### config.mk
export PLATFORM = ihp-sg13g2
export DESIGN_NAME = wb_timer_flat
export DESIGN_NICKNAME = d
export VERILOG_FILES = /design/src/rtl/wb_timer_pkg.sv /design/src/rtl/wb_if.sv /design/src/rtl/wb_timer_tick.sv /design/src/rtl/wb_timer.sv /design/src/flat_wrapper.sv
export SDC_FILE = /design/constraint.sdc
export NUM_CORES = 1
export LEC_CHECK = 0
export BUFFER_PORTS_ARGS = -buffer_cell sg13g2_buf_2
export CAP_MARGIN = 10
export CORE_ASPECT_RATIO = 0.6
export CORE_UTILIZATION = 56
export CTS_BUF_LIST = sg13g2_buf_2 sg13g2_buf_4 sg13g2_buf_8
export CTS_CLUSTER_DIAMETER = 100
export DETAILED_ROUTE_END_ITERATION = 8
export GPL_TIMING_DRIVEN = 0
export PLACE_DENSITY = 0.79
export SYNTH_ARGS = -nofsm -noshare
export SYNTH_HDL_FRONTEND = slang
export SYNTH_SLANG_ARGS = --single-unit
### constraint.sdc
create_clock -name clk -period 1.7 [get_ports clk]
set_clock_uncertainty 0.15 [all_clocks]
set_input_delay 0.255 -clock clk [delete_from_list [all_inputs] [get_ports clk]]
set_output_delay 0.255 -clock clk [all_outputs]
set_load 0.1 [all_outputs]
### src/rtl/wb_timer_pkg.sv
// Shared definitions for the Wishbone machine timer: register map,
// reset constants and the byte-lane merge helper.
package wb_timer_pkg;

  // Number of word-address bits decoded (adr[4:2]).
  localparam int unsigned ADDR_DEC_W = 3;

  typedef enum logic [ADDR_DEC_W-1:0] {
    REG_MTIME_LO    = 3'd0,
    REG_MTIME_HI    = 3'd1,
    REG_MTIMECMP_LO = 3'd2,
    REG_MTIMECMP_HI = 3'd3,
    REG_PRESCALE    = 3'd4
  } reg_off_e;

  // mtimecmp resets to all-ones so the interrupt stays quiet until programmed.
  localparam logic [63:0] MTIMECMP_RST = 64'hFFFF_FFFF_FFFF_FFFF;

  // Replace only the byte lanes enabled by sel.
  function automatic logic [31:0] byte_merge(input logic [31:0] old_val,
                                             input logic [31:0] new_val,
                                             input logic [3:0]  sel);
    logic [31:0] res;
    res = old_val;
    for (int i = 0; i < 4; i++) begin
      if (sel[i]) res[8*i +: 8] = new_val[8*i +: 8];
    end
    return res;
  endfunction

endpackage

### src/rtl/wb_if.sv
// Wishbone B4 pipelined bus bundle (32-bit data, byte selects).
interface wb_if;
  logic        cyc;
  logic        stb;
  logic        we;
  logic [3:0]  sel;
  logic [31:0] adr;
  logic [31:0] dat_m;
  logic [31:0] dat_s;
  logic        ack;
  logic        err;
  logic        stall;

  modport master (output cyc, stb, we, sel, adr, dat_m,
                  input  dat_s, ack, err, stall);
  modport slave  (input  cyc, stb, we, sel, adr, dat_m,
                  output dat_s, ack, err, stall);
endinterface

### src/rtl/wb_timer_tick.sv
// Prescaler: emits a one-cycle tick every prescale+1 cycles.
module wb_timer_tick #(
  parameter int unsigned PRESCALE_W = 16
) (
  input  logic                  clk,
  input  logic                  rst_n,
  input  logic [PRESCALE_W-1:0] prescale,
  input  logic                  restart,
  output logic                  tick
);

  logic [PRESCALE_W-1:0] cnt_q, cnt_d;

  // Count up to prescale, tick and wrap; a restart zeroes the count without
  // ticking. ">=" keeps the period bounded even if prescale shrinks mid-count.
  always_comb begin
    tick  = 1'b0;
    cnt_d = cnt_q;
    if (restart) begin
      cnt_d = '0;
    end else if (cnt_q >= prescale) begin
      tick  = 1'b1;
      cnt_d = '0;
    end else begin
      cnt_d = cnt_q + PRESCALE_W'(1);
    end
  end

  // Counter register.
  always_ff @(posedge clk or negedge rst_n) begin
    if (!rst_n) cnt_q <= '0;
    else        cnt_q <= cnt_d;
  end

endmodule

### src/rtl/wb_timer.sv
// RISC-V machine timer (mtime/mtimecmp) behind a Wishbone B4 pipelined slave.
//
// Handshake: the slave never stalls; a beat is accepted in every cycle where
// cyc & stb is high, and exactly one of ack/err follows in the next cycle
// (err for offsets 5-7). A response whose cycle has cyc low is suppressed,
// but the accepted write has already been applied. dat_s is non-zero only
// while ack is visible.
module wb_timer
  import wb_timer_pkg::*;
#(
  parameter int unsigned PRESCALE_W   = 16,
  parameter int unsigned PRESCALE_RST = 0
) (
  input  logic clk,
  input  logic rst_n,
  wb_if.slave  wb,
  output logic irq_timer
);

  logic [63:0]           mtime_q,    mtime_d;
  logic [63:0]           mtimecmp_q, mtimecmp_d;
  logic [PRESCALE_W-1:0] prescale_q, prescale_d;
  logic [31:0]           shadow_q,   shadow_d;
  logic [31:0]           dat_q,      dat_d;
  logic                  ack_q,      ack_d;
  logic                  err_q,      err_d;
  logic                  irq_q,      irq_d;

  logic                  beat;
  logic                  wr;
  logic                  rd;
  logic                  off_valid;
  logic [ADDR_DEC_W-1:0] off;
  logic                  restart;
  logic                  tick;
  logic                  unused_adr;

  assign beat      = wb.cyc & wb.stb;
  assign off       = wb.adr[4:2];
  assign off_valid = (off <= REG_PRESCALE);
  assign wr        = beat & wb.we;
  assign rd        = beat & ~wb.we;
  assign restart   = wr && (off == REG_PRESCALE);
  assign unused_adr = ^{wb.adr[31:5], wb.adr[1:0]};

  wb_timer_tick #(.PRESCALE_W(PRESCALE_W)) u_tick (
    .clk      (clk),
    .rst_n    (rst_n),
    .prescale (prescale_q),
    .restart  (restart),
    .tick     (tick)
  );

  // Register writes, mtime increment, read-data capture and compare.
  always_comb begin
    mtime_d    = mtime_q;
    mtimecmp_d = mtimecmp_q;
    prescale_d = prescale_q;
    shadow_d   = shadow_q;
    dat_d      = '0;
    ack_d      = beat & off_valid;
    err_d      = beat & ~off_valid;
    irq_d      = (mtime_q >= mtimecmp_q);

    // A bus write to either mtime half wins over a tick; the other half is
    // held as-is and no carry crosses that cycle. sel=0 writes touch nothing.
    if (wr && (off == REG_MTIME_LO) && (wb.sel != 4'b0000)) begin
      mtime_d = {mtime_q[63:32], byte_merge(mtime_q[31:0], wb.dat_m, wb.sel)};
    end else if (wr && (off == REG_MTIME_HI) && (wb.sel != 4'b0000)) begin
      mtime_d = {byte_merge(mtime_q[63:32], wb.dat_m, wb.sel), mtime_q[31:0]};
    end else if (tick) begin
      mtime_d = mtime_q + 64'd1;
    end

    if (wr) begin
      case (off)
        REG_MTIMECMP_LO: mtimecmp_d[31:0]  = byte_merge(mtimecmp_q[31:0], wb.dat_m, wb.sel);
        REG_MTIMECMP_HI: mtimecmp_d[63:32] = byte_merge(mtimecmp_q[63:32], wb.dat_m, wb.sel);
        REG_PRESCALE:    prescale_d = PRESCALE_W'(byte_merge(32'(prescale_q), wb.dat_m, wb.sel));
        default: ;
      endcase
    end

    // Reading the low word snapshots the high word so lo-then-hi is coherent.
    if (rd) begin
      case (off)
        REG_MTIME_LO: begin
          dat_d    = mtime_q[31:0];
          shadow_d = mtime_q[63:32];
        end
        REG_MTIME_HI:    dat_d = shadow_q;
        REG_MTIMECMP_LO: dat_d = mtimecmp_q[31:0];
        REG_MTIMECMP_HI: dat_d = mtimecmp_q[63:32];
        REG_PRESCALE:    dat_d = 32'(prescale_q);
        default:         dat_d = '0;
      endcase
    end
  end

  // State registers; reset also drops any in-flight response.
  always_ff @(posedge clk or negedge rst_n) begin
    if (!rst_n) begin
      mtime_q    <= '0;
      mtimecmp_q <= MTIMECMP_RST;
      prescale_q <= PRESCALE_W'(PRESCALE_RST);
      shadow_q   <= '0;
      dat_q      <= '0;
      ack_q      <= 1'b0;
      err_q      <= 1'b0;
      irq_q      <= 1'b0;
    end else begin
      mtime_q    <= mtime_d;
      mtimecmp_q <= mtimecmp_d;
      prescale_q <= prescale_d;
      shadow_q   <= shadow_d;
      dat_q      <= dat_d;
      ack_q      <= ack_d;
      err_q      <= err_d;
      irq_q      <= irq_d;
    end
  end

  assign wb.stall  = 1'b0;
  assign wb.ack    = ack_q & wb.cyc;
  assign wb.err    = err_q & wb.cyc;
  assign wb.dat_s  = wb.ack ? dat_q : 32'd0;
  assign irq_timer = irq_q;

endmodule

### src/flat_wrapper.sv
// flat-port wrapper written by rule: the top's interface ports become plain ports
module wb_timer_flat import wb_timer_pkg::*;
#(
  parameter int unsigned PRESCALE_W   = 16,
  parameter int unsigned PRESCALE_RST = 0
)
  (clk, rst_n, irq_timer, wb_cyc, wb_stb, wb_we, wb_sel, wb_adr, wb_dat_m, wb_dat_s, wb_ack, wb_err, wb_stall);
  wb_if wb_i ();
  input  logic clk;
  input  logic rst_n;
  output logic irq_timer;
  input wire logic [$bits(wb_i.cyc)-1:0] wb_cyc;
  input wire logic [$bits(wb_i.stb)-1:0] wb_stb;
  input wire logic [$bits(wb_i.we)-1:0] wb_we;
  input wire logic [$bits(wb_i.sel)-1:0] wb_sel;
  input wire logic [$bits(wb_i.adr)-1:0] wb_adr;
  input wire logic [$bits(wb_i.dat_m)-1:0] wb_dat_m;
  output wire logic [$bits(wb_i.dat_s)-1:0] wb_dat_s;
  output wire logic [$bits(wb_i.ack)-1:0] wb_ack;
  output wire logic [$bits(wb_i.err)-1:0] wb_err;
  output wire logic [$bits(wb_i.stall)-1:0] wb_stall;
  assign wb_i.cyc = wb_cyc;
  assign wb_i.stb = wb_stb;
  assign wb_i.we = wb_we;
  assign wb_i.sel = wb_sel;
  assign wb_i.adr = wb_adr;
  assign wb_i.dat_m = wb_dat_m;
  assign wb_dat_s = wb_i.dat_s;
  assign wb_ack = wb_i.ack;
  assign wb_err = wb_i.err;
  assign wb_stall = wb_i.stall;
  wb_timer #(.PRESCALE_W(PRESCALE_W), .PRESCALE_RST(PRESCALE_RST)) u_core (.clk(clk), .rst_n(rst_n), .wb(wb_i), .irq_timer(irq_timer));
endmodule
==> results of run 1 <==
==> routing by layer <==
metal	track usage	vias up
Metal2	0.314	6540
Metal4	0.0147	126
Metal3	0.272	1121
Metal5	0.00394	-
Metal1	-	6457
==> cell families (layout without fill, tap and decap cells) <==
family	after synthesis	after routing	share of synthesized area
flops	227	227	0.458
mux	57	57	0.0426
simple gates	574	574	0.206
compound gates	438	438	0.181
buf+inv	264	641	0.0815
other cells	1	1	0.000299
xor+xnor	51	51	0.0305
==> Yosys cell counts, types with 21 or more instances <==
cell      count
a21o_1       32
a21oi_1     153
a221oi_1     30
a22oi_1      81
and2_1       82
buf_1       117
buf_2        21
dfrbpq_1    227
inv_1       108
mux2_1       57
nand2_1     121
nand3_1      38
nand4_1      28
nor2_1      144
nor3_1       39
o21ai_1     142
or2_1        37
xnor2_1      23
xor2_1       28
==> stage by stage <==
step | TNS [ns] | power, µW | instance area (µm²) | utilization
after global placement | -463.19 | 12200 | 25000 | 0.587
after floorplan | -0.0339 | 11200 | 24400 | -
after detailed placement | -142.64 | 12400 | 25800 | 0.606
after CTS | -4.79 | 16400 | 29400 | 0.689
final | -13.14 | 16900 | 30300 | 0.710
after global routing | -18.40 | 17400 | 30300 | 0.710
==> layout make-up <==
class,count,area [µm²],area share
timing repair buffer,381,4450,0.147
multi-input combinational,1120,11700,0.388
inverter,108,591,0.0195
clock inverter,1,10.9,0.000360
buffer,110,1320,0.0437
sequential,227,11200,0.370
tie,1,7.26,0.000240
clock buffer,41,967,0.0320
==> flip-flops by register name, summed over array words and instances, names as in the netlist <==
signal,cells
u_core.dat_q,32
u_core.shadow_q,32
u_core.mtime_q,64
u_core.prescale_q,16
u_core.irq_timer,1
u_core.err_q,1
u_core.ack_q,1
u_core.mtimecmp_q,64
u_core.u_tick.cnt_q,16
==> timing repair <==
item | CTS | global route
hold buffers | 22 | 2
setup buffers | 123 | 69
endpoints found under the hold margin | 37 | 2
gates resized for setup | 290 | 107
setup endpoints to repair | 205 | 174
pin swaps | 104 | 96
==> worst paths after layout <==
kind                                                     endpoint  cells after the start                      startpoint
min in group asynchronous          u_core.shadow_q[3]$_DFFE_PN0P_                      3                           rst_n
worst min-delay path            u_core.mtimecmp_q[46]$_DFFE_PN1P_                      2                    wb_dat_m[14]
max in group asynchronous        u_core.u_tick.cnt_q[1]$_DFF_PN0_                      6                           rst_n
worst max-delay path               u_core.mtime_q[58]$_DFFE_PN0P_                     11  u_core.mtime_q[21]$_DFFE_PN0P_
worst min register to register     u_core.mtime_q[35]$_DFFE_PN0P_                      1  u_core.mtime_q[35]$_DFFE_PN0P_
worst max register to register     u_core.mtime_q[58]$_DFFE_PN0P_                     11  u_core.mtime_q[21]$_DFFE_PN0P_
==> worst reg2reg max path, stage delays in order (launching register included) <==
cell and delay [ns]:
dfrbpq_2 0.19, buf_8 0.08, nand4_1 0.12, buf_2 0.12
buf_2 0.11, nor2_1 0.13, nand4_1 0.23, nor4_2 0.26
nand2_2 0.10, o21ai_1 0.16, nand2_1 0.08, a221oi_1 0.16
==> report_power, final <==
group          total [µW]  internal [µW]  switching [µW]
Sequential           9230           8560             666
Combinational        4470           2170            2300
Clock                3230           1780            1450
Total               16900          12500            4420
==> results by group, run 1 <==
Placed design
  – Final GP Congestion: ~0.5
  – Post-placement setup slack: -1.26 ns
  – Half-perimeter wire length after placement: around 51 mm
  – Buffers added on ports: 71
  – Cell Count Post-Placement: 1795

Global routing
  – Number of antenna violations at the first check in global routing: 0
  – Total track usage: 0.150
  – Maximum number of pins on one net before global-route repair: 9
  – Global-route congestion overflow total: 0
  – Global-route wire length before repair: between 100 and 150 mm
  – Via count of the first global-routing pass: between 10000 and 15000

Final layout
  – Most common cell after layout, fill and taps aside: buf_1
  – Fraction of final layout cells sized beyond drive strength 1: 0.217
  – Antenna cells: 0
  – P&R area growth vs syn: 24.6%
  – Count of nets after finishing: approximately 2100
  – Total of fill cells in the finished design: around 1900
  – Number of standard cells in the final layout excluding fillers: 1989
  – Most used cells in the layout excluding fill and tap cells: buf_1, dfrbpq_1, o21ai_1

Clocking
  – Clock tree from TritonCTS: built
  – Clock latency of the later-clocked register in the worst-skew pair: 0.29 ns
  – Number of buffers created by CTS: 38
  – Clk slew on worst S/H paths: 0.04 ns
  – H-tree Lvls: 3
  – Clk sinks: about 230
  – Number of buffers on the longest clock path: 3
  – Root Buffer: buf_8

Timing
  – Worst Hold Margin: 0.0250 ns
  – Final worst path period share: 1.20
  – Pins over their fanout limit: 0
  – Clock period minus worst slack: 2.04 ns
  – Number of failing hold endpoints at the final stage: 0
  – Actual slew at the worst max-slew pin: around 0.37 ns
  – Fin worst setup slack: -0.343 ns
  – Unrepaired setup endpoints after global routing: yes
  – Number of setup violations in the final report: 81
  – Max Clock Freq: 489 MHz
  – Relative slew slack: 0.853
  – Number of max-slew violations in the final report: 0

Synth
  – Warning count from the yosys run: 1
  – Post-synthesis sequential element count: 227
  – Sequential area share after synthesis: 0.458
  – Commonest register cell after synthesis: dfrbpq_1
  – Net count after synthesis: 1685
  – Library cells used by synthesis: 34
  – Netlist area before placement: 24300 µm²
  – Post-Synthesis Cells: 1612
  – Area share of the largest cell type after synthesis: 0.458
  – Cell type contributing the most total cell area after synthesis: dfrbpq_1
  – Synth top area cells: dfrbpq_1, a21oi_1, o21ai_1, nor2_1, mux2_1
  – Average cell area after synthesis: roughly 15 µm²

Routing
  – Amount of wire on Metal4 after detailed routing: 7.04 mm
  – Antenna Violating Nets Remaining: 0
  – Average wire length per cell after detail routing: 36.2 µm
  – Total wire length after detailed routing: 71.9 mm
  – Top Metal Used: Metal5
  – Number of detailed-routing iterations run before antenna repair: 5
  – Total DRC errors in the routed layout: 0
  – Via count: 14200
  – Metal2 Routed Length: 28.8 mm
  – Metal3 Wirelength: between 30 and 40 mm
  – Number of vias per cell after detailed routing: 7.16
  – First-iteration detailed-routing DRC count: 1524

Status
  – Outcome: complete, but fails checks
  – Violations in the final reports: setup timing

Worst setup path
  – Cell-by-cell listing of the critical path: buf_8, nand4_1, buf_2, buf_2, nor2_1, nand4_1, nor4_2, nand2_2, o21ai_1, nand2_1, a221oi_1
  – Buffers & Inverters on Critical Path: 3
  – Largest driver fanout on the critical path: 6
  – Slowest stage cell on the critical path: nor4_2
  – CP max stage delay: around 0.26 ns
  – CP Data Required Time: 1.69 ns
  – Startpoint class of the critical path: flip-flop
  – Setup slack of the worst register-to-register path: -0.34 ns
  – Kind of cell with the highest combined delay on the critical path: simple AND/OR/NAND/NOR gates
  – Crit path capture type: flip-flop
  – Type of the worst setup path: reg -> reg
  – CP arrival: just over 2 ns

Floorplan
  – Number of top-level design ports: 109
  – Area enclosed by the die boundary: 59700 µm²
  – Well Taps: 0
  – Vertical die dimension: 196 µm
  – Cell Rows: 42
  – Core Area: 42600 µm²
  – Effective utilization at floorplan: 0.570
  – Horizontal die dimension: 304 µm

Worst hold path
  – Worst hold path class: in -> reg

Flow run
  – Number of max-cap violations: 0

Power
  – Max VDD drop: 7.84 mV
  – Total power divided by cell area: approximately 560 nW/µm²
  – Leakage power of the design: 1.01 µW
Power figures use the tool's default switching activity.
==> inputs of run 2 (changes only) <==
--- a/config.mk
+++ b/config.mk
@@ -14,6 +14,7 @@
 export DETAILED_ROUTE_END_ITERATION = 8
 export GPL_TIMING_DRIVEN = 0
 export PLACE_DENSITY = 0.79
+export SETUP_SLACK_MARGIN = 0.2
 export SYNTH_ARGS = -nofsm -noshare
 export SYNTH_HDL_FRONTEND = slang
 export SYNTH_SLANG_ARGS = --single-unit
==> results by group, run 2 (synthesis gave the netlist of run 1 again) <==
Timing
  – Relative slew slack: 0.848
  – Clock period minus worst slack: 2.28 ns
  – Fin worst setup slack: -0.583 ns
  – Pins over their fanout limit: 0
  – Max Clock Freq: 438 MHz
  – Actual slew at the worst max-slew pin: 0.382 ns
  – Number of setup violations in the final report: 79
  – Unrepaired setup endpoints after global routing: yes
  – Number of max-slew violations in the final report: 0
  – Total Negative Setup Slacks: -22.03 ns
  – Number of failing hold endpoints at the final stage: 0
  – Worst Hold Margin: 0.0301 ns
  – Final worst path period share: 1.34

Final layout
  – Antenna cells: 0
  – Most used cells in the layout excluding fill and tap cells: buf_1, dfrbpq_1, buf_8
  – Top Registers: u_core.mtime_q x64, u_core.mtimecmp_q x64
  – Fraction of final layout cells sized beyond drive strength 1: 0.243
  – Number of standard cells in the final layout excluding fillers: approximately 2100
  – Count of nets after finishing: 2136
  – Total of fill cells in the finished design: roughly 1500
  – P&R area growth vs syn: 34.4%
  – Most common cell after layout, fill and taps aside: buf_1

Global routing
  – Global-route wire length before repair: 109 mm
  – Global-route congestion overflow total: 0
  – Number of antenna violations at the first check in global routing: 0
  – Total track usage: 0.159
  – Maximum number of pins on one net before global-route repair: 9
  – Via count of the first global-routing pass: 14200

Floorplan
  – Cell Rows: 42
  – Horizontal die dimension: around 300 µm
  – Vertical die dimension: 196 µm
  – Well Taps: 0
  – Number of top-level design ports: 109
  – Effective utilization at floorplan: 0.570
  – Area enclosed by the die boundary: roughly 60000 µm²
  – Core Area: 42600 µm²

Placed design
  – Buffers added on ports: between 70 and 80
  – Final GP Congestion: 0.506
  – Post-placement setup slack: -0.956 ns
  – Cell Count Post-Placement: 1795
  – Half-perimeter wire length after placement: roughly 52 mm

Power
  – Leakage power of the design: about 0.97 µW
  – Max VDD drop: ~12 mV
  – Total power divided by cell area: about 550 nW/µm²
  – Power consumption: about 18000 µW

Worst setup path
  – Kind of cell with the highest combined delay on the critical path: simple AND/OR/NAND/NOR gates
  – Crit path capture type: flip-flop
  – CP dominant cell by count: buf_2
  – Worst path depth: 12
  – CP Data Required Time: 1.71 ns
  – Buffers & Inverters on Critical Path: 5
  – CP arrival: 2.29 ns
  – Capture instance of the worst register-to-register path: u_core.mtime_q[62]$_DFFE_PN0P_
  – Startpoint of the lowest-slack register-to-register path: u_core.mtime_q[40]$_DFFE_PN0P_
  – Slowest stage cell on the critical path: nand4_1
  – Setup slack of the worst register-to-register path: -0.58 ns
  – Largest driver fanout on the critical path: 6
  – Startpoint class of the critical path: flip-flop
  – Cell-by-cell listing of the critical path: buf_2, nand3_1, nor3_2, buf_2, nand4_1, nor4_2, nand4_1, buf_2, buf_1, inv_1, nand3_1, nand3b_1
  – Type of the worst setup path: reg -> reg
  – CP max stage delay: between 0.2 and 0.3 ns
  – Critical Path Source: u_core.mtime_q[40]$_DFFE_PN0P_
  – Worst Reg2Reg Path Length in Cells: 12

Worst hold path
  – Worst min-delay path endpoint: u_core.mtimecmp_q[37]$_DFFE_PN1P_
  – Worst hold path class: in -> reg
  – Min-delay src: wb_dat_m[5]
  – Number of cells on the worst hold path: 2

Clocking
  – Clk sinks: 227
  – Number of buffers created by CTS: 38
  – Root Buffer: buf_8
  – Clock tree from TritonCTS: built
  – Number of buffers on the longest clock path: 3
  – Clock latency of the later-clocked register in the worst-skew pair: about 0.30 ns
  – Clk slew on worst S/H paths: ~0.04 ns
  – H-tree Lvls: 3

Status
  – Violations in the final reports: setup timing
  – Outcome: complete, but fails checks

Routing
  – Metal2 Routed Length: around 32 mm
  – First-iteration detailed-routing DRC count: 1883
  – Antenna Violating Nets Remaining: 0
  – Via count: 15400
  – Number of vias per cell after detailed routing: about 7.4
  – Top Metal Used: Metal5
  – Amount of wire on Metal4 after detailed routing: 10.6 mm
  – Total DRC errors in the routed layout: 0
  – Total wire length after detailed routing: 81.7 mm
  – Average wire length per cell after detail routing: roughly 40 µm
  – Number of detailed-routing iterations run before antenna repair: 5
  – Metal3 Wirelength: around 37 mm

Flow run
  – Number of max-cap violations: 0
==> run 2: cell count changes in the layout (fill, tap and decap cells not counted), moves of 9 or more <==
cell / change
nor2_2: +11
buf_8: +60
dfrbpq_2: -20
buf_16: +19
dfrbpq_1: +20
buf_1: -9
nor2_1: -11
==> run 2: worst reg2reg max path: cells and delay by family (launching register included) <==
family | cells | stage delay (ns)
and+or+nand+nor | 7 | 1.27
buffers and inverters | 5 | 0.55
DFF | 1 | 0.18
==> run 2: power by group <==
group	internal [µW]	switching, µW
combinational	2660	2810
sequential	8530	512
clock	1790	1500
total	13000	4820
==> run 2: per-layer routing <==
layer	up-vias	GRT usage
Metal3	1534	0.280
Metal2	7010	0.333
Metal5	-	0.0100
Metal4	208	0.0200
Metal1	6626	-
==> run 2: metrics by stage <==
stage,utilization,instance area (µm²)
2_1_floorplan,-,24900
3_3_place_gp,0.599,25500
3_5_place_dp,0.619,26400
4_1_cts,0.729,31100
5_1_grt,0.766,32600
6_report,0.766,32600
==> run 2: how the worst max path moves through the flow <==
stage	endpoint	slack, ns
after CTS	u_core.mtime_q[63]$_DFFE_PN0P_	-0.21
after global routing	u_core.mtime_q[62]$_DFFE_PN0P_	-0.60
after detailed placement	u_core.mtime_q[18]$_DFFE_PN0P_	-0.96
final	u_core.mtime_q[62]$_DFFE_PN0P_	-0.58
after global placement	u_core.mtimecmp_q[14]$_DFFE_PN1P_	-1.81
after floorplan	u_core.mtime_q[55]$_DFFE_PN0P_	-0.03
==> run 2: repair_timing <==
item | CTS | global route
setup endpoints to repair | 246 | 228
gates resized for setup | 348 | 141
hold buffers | 30 | 1
endpoints found under the hold margin | 46 | 1
setup buffers | 143 | 54
pin swaps | 122 | 100
==> run 2: area by class of cell <==
class,count,area [µm²],share of cell area
Inverter,108,591,0.0181
Clock inverter,1,10.9,0.000333
Tie cell,1,7.26,0.000222
Sequential cell,227,11100,0.341
Multi-Input combinational cell,1120,11800,0.362
Clock buffer,41,967,0.0296
Buffer,156,2490,0.0764
Timing Repair Buffer,411,5620,0.172
==> inputs of run 3 (changes only) <==
--- a/config.mk
+++ b/config.mk
@@ -5,15 +5,16 @@
 export SDC_FILE = /design/constraint.sdc
 export NUM_CORES = 1
 export LEC_CHECK = 0
+export ABC_AREA = 1
 export BUFFER_PORTS_ARGS = -buffer_cell sg13g2_buf_2
 export CAP_MARGIN = 10
 export CORE_ASPECT_RATIO = 0.6
-export CORE_UTILIZATION = 56
+export CORE_UTILIZATION = 55
 export CTS_BUF_LIST = sg13g2_buf_2 sg13g2_buf_4 sg13g2_buf_8
 export CTS_CLUSTER_DIAMETER = 100
 export DETAILED_ROUTE_END_ITERATION = 8
 export GPL_TIMING_DRIVEN = 0
-export PLACE_DENSITY = 0.79
+export PLACE_DENSITY = 0.78
 export SETUP_SLACK_MARGIN = 0.2
 export SYNTH_ARGS = -nofsm -noshare
 export SYNTH_HDL_FRONTEND = slang
==> results by group, run 3 <==
Status
  – Outcome: complete, but fails checks
  – Violations in the final reports: setup timing

Global routing
  – Number of antenna violations at the first check in global routing: 0
  – Via count of the first global-routing pass: around 14000
  – Maximum number of pins on one net before global-route repair: 9
  – Global-route congestion overflow total: 0
  – Total track usage: 0.154
  – Global-route wire length before repair: 104 mm

Final layout
  – Most common cell after layout, fill and taps aside: nand2_1
  – Count of nets after finishing: 2253
  – Most used cells in the layout excluding fill and tap cells: nand2_1, buf_1, o21ai_1
  – Post-route cell area: between 30000 and 40000 µm²
  – Core Util, Final: 0.742
  – Top Registers: u_core.mtime_q x64, u_core.mtimecmp_q x64
  – Fraction of final layout cells sized beyond drive strength 1: 0.218
  – P&R area growth vs syn: 30.8%
  – Antenna cells: 0

Routing
  – Total wire length after detailed routing: ~73 mm
  – Antenna Violating Nets Remaining: 0
  – First-iteration detailed-routing DRC count: 1348
  – Metal2 Routed Length: 28.9 mm
  – Number of vias per cell after detailed routing: 6.72
  – Amount of wire on Metal4 after detailed routing: 7.26 mm
  – Via count: 14700
  – Average wire length per cell after detail routing: 33.7 µm
  – Metal3 Wirelength: 36.3 mm
  – Number of detailed-routing iterations run before antenna repair: 5
  – Total DRC errors in the routed layout: 0

Synth
  – Sequential area share after synthesis: 0.477
  – Library cells used by synthesis: 32
  – Commonest register cell after synthesis: dfrbpq_1
  – Count leader, synth: nand2_1
  – Post-Synthesis Cells: 1679
  – Netlist area before placement: 23300 µm²
  – Net count after synthesis: 1752
  – Leading post-synthesis cells by instance count: nand2_1, o21ai_1, dfrbpq_1, inv_1, nor2_1
  – Cell type contributing the most total cell area after synthesis: dfrbpq_1
  – Warning count from the yosys run: 1
  – Area share of the largest cell type after synthesis: 0.477
  – Average cell area after synthesis: 13.9 µm²
  – Synth top area cells: dfrbpq_1, o21ai_1, nand2_1, inv_1, a22oi_1
  – Post-synthesis sequential element count: 227

Timing
  – Actual slew at the worst max-slew pin: approximately 0.52 ns
  – Number of failing hold endpoints at the final stage: 0
  – Number of max-slew violations in the final report: 0
  – Final worst path period share: 2.27
  – Fin worst setup slack: -2.15 ns
  – Clock period minus worst slack: about 3.9 ns
  – Pins over their fanout limit: 0
  – Number of setup violations in the final report: 81
  – Relative slew slack: 0.793
  – Max Clock Freq: about 260 MHz
  – Unrepaired setup endpoints after global routing: yes

Floorplan
  – Horizontal die dimension: ~300 µm
  – Well Taps: 0
  – Area enclosed by the die boundary: 58500 µm²
  – Effective utilization at floorplan: 0.567
  – Core Area: slightly above 40000 µm²
  – Cell Rows: 41
  – Number of top-level design ports: 109
  – Vertical die dimension: about 200 µm

Worst setup path
  – CP Data Required Time: 1.71 ns
  – Slowest stage cell on the critical path: dfrbpq_2
  – Type of the worst setup path: reg -> reg
  – Crit path capture type: flip-flop
  – CP arrival: 3.86 ns
  – Kind of cell with the highest combined delay on the critical path: buffers and inverters
  – Largest driver fanout on the critical path: 3
  – CP max stage delay: 0.20 ns
  – Buffers & Inverters on Critical Path: 41
  – Startpoint class of the critical path: flip-flop
  – CP dominant cell by count: buf_1

Placed design
  – Half-perimeter wire length after placement: just over 50 mm
  – Buffers added on ports: 78
  – Post-placement setup slack: -2.62 ns
  – Final GP Congestion: ~0.51
  – Instance area after placement: 25100 µm²

Clocking
  – Number of buffers on the longest clock path: 3
  – Clk sinks: roughly 230
  – Root Buffer: buf_8
  – Clk slew on worst S/H paths: 0.04 ns
  – H-tree Lvls: 3
  – Clock tree from TritonCTS: built
  – Number of buffers created by CTS: 38
  – Clock latency of the later-clocked register in the worst-skew pair: between 0.2 and 0.3 ns

Power
  – Total power divided by cell area: about 580 nW/µm²
  – Max VDD drop: 43.9 mV
  – Leakage power of the design: 0.914 µW

Worst hold path
  – Worst hold path class: in -> reg

Flow run
  – Number of max-cap violations: 0
==> run 3: where the power goes <==
part | switching, µW | internal (µW)
clock network | 1490 | 1790
registers | 605 | 8680
logic | 2920 | 2180
total | 5010 | 12600
==> run 3: per-layer routing <==
layer | part of all wire | up-vias | GRT usage
Metal1 | - | 6765 | -
Metal2 | 0.39 | 6674 | 0.305
Metal3 | 0.49 | 1133 | 0.290
Metal4 | 0.099 | 81 | 0.0185
Metal5 | 0.013 | - | 0.00348
==> run 3: timing repair <==
action                                 4_1_cts  5_1_grt
endpoints found under the hold margin       44        5
cloned                                       0        0
pin swaps                                   56       60
setup buffers                              195       60
hold buffers                                23        3
setup endpoints to repair                  249      236
gates resized for setup                    228      138
==> run 3: tightest hold or removal path: cells and delay by family <==
| kind | cells | cell delay (ns) |
|---|---|---|
| buffers and inverters | 1 | 0.06 |
| and+or+nand+nor | 2 | 0.10 |
==> run 3: layout make-up <==
class                   instances  area, µm²
plain buffers                  82        963
tie cells                       1       7.26
fillers                      1769      10600
clock buffers                  41        967
flip-flops and latches        227      11100
inverters                     238       1380
repair buffers                461       5390
clock inverters                 1       10.9
multi-input cells            1131      10700
==> run 3: cell families after synthesis <==
family          after synthesis  synth area share
compound gates              455             0.187
xor+xnor                     26            0.0162
buf+inv                     320            0.0912
flops                       227             0.477
other cells                   1          0.000311
simple gates                650             0.228
==> run 3: stage by stage <==
stage                     total power [µW]  setup TNS (ns)  hold WS, ns  std cells
final                                17700         -104.49       0.0234       2182
after global routing                 18200         -117.96      0.00539       2182
after CTS                            16700          -84.74     0.000515       2119
after detailed placement             12900         -158.90        0.130       1859
after global placement               12700         -510.30        0.129       1757
after floorplan                      11700          -35.22        0.103       1679
==> run 3: worst paths after layout <==
| path | startpoint | end | slack, ns | cells past startpoint |
|---|---|---|---|---|
| worst max-delay path | u_core.mtime_q[0]$_DFFE_PN0P_ | u_core.mtime_q[3]$_DFFE_PN0P_ | -2.15 | 46 |
| worst min-delay path | wb_stb | u_core.ack_q$_DFF_PN0_ | 0.02 | 3 |
| worst max register to register | u_core.mtime_q[0]$_DFFE_PN0P_ | u_core.mtime_q[3]$_DFFE_PN0P_ | -2.15 | 46 |
| worst min register to register | u_core.u_tick.cnt_q[0]$_DFF_PN0_ | u_core.u_tick.cnt_q[0]$_DFF_PN0_ | 0.14 | 1 |
| max in group asynchronous | rst_n | u_core.mtimecmp_q[25]$_DFFE_PN1P_ | 0.29 | 6 |
| min in group asynchronous | rst_n | u_core.mtimecmp_q[5]$_DFFE_PN1P_ | 0.38 | 3 |
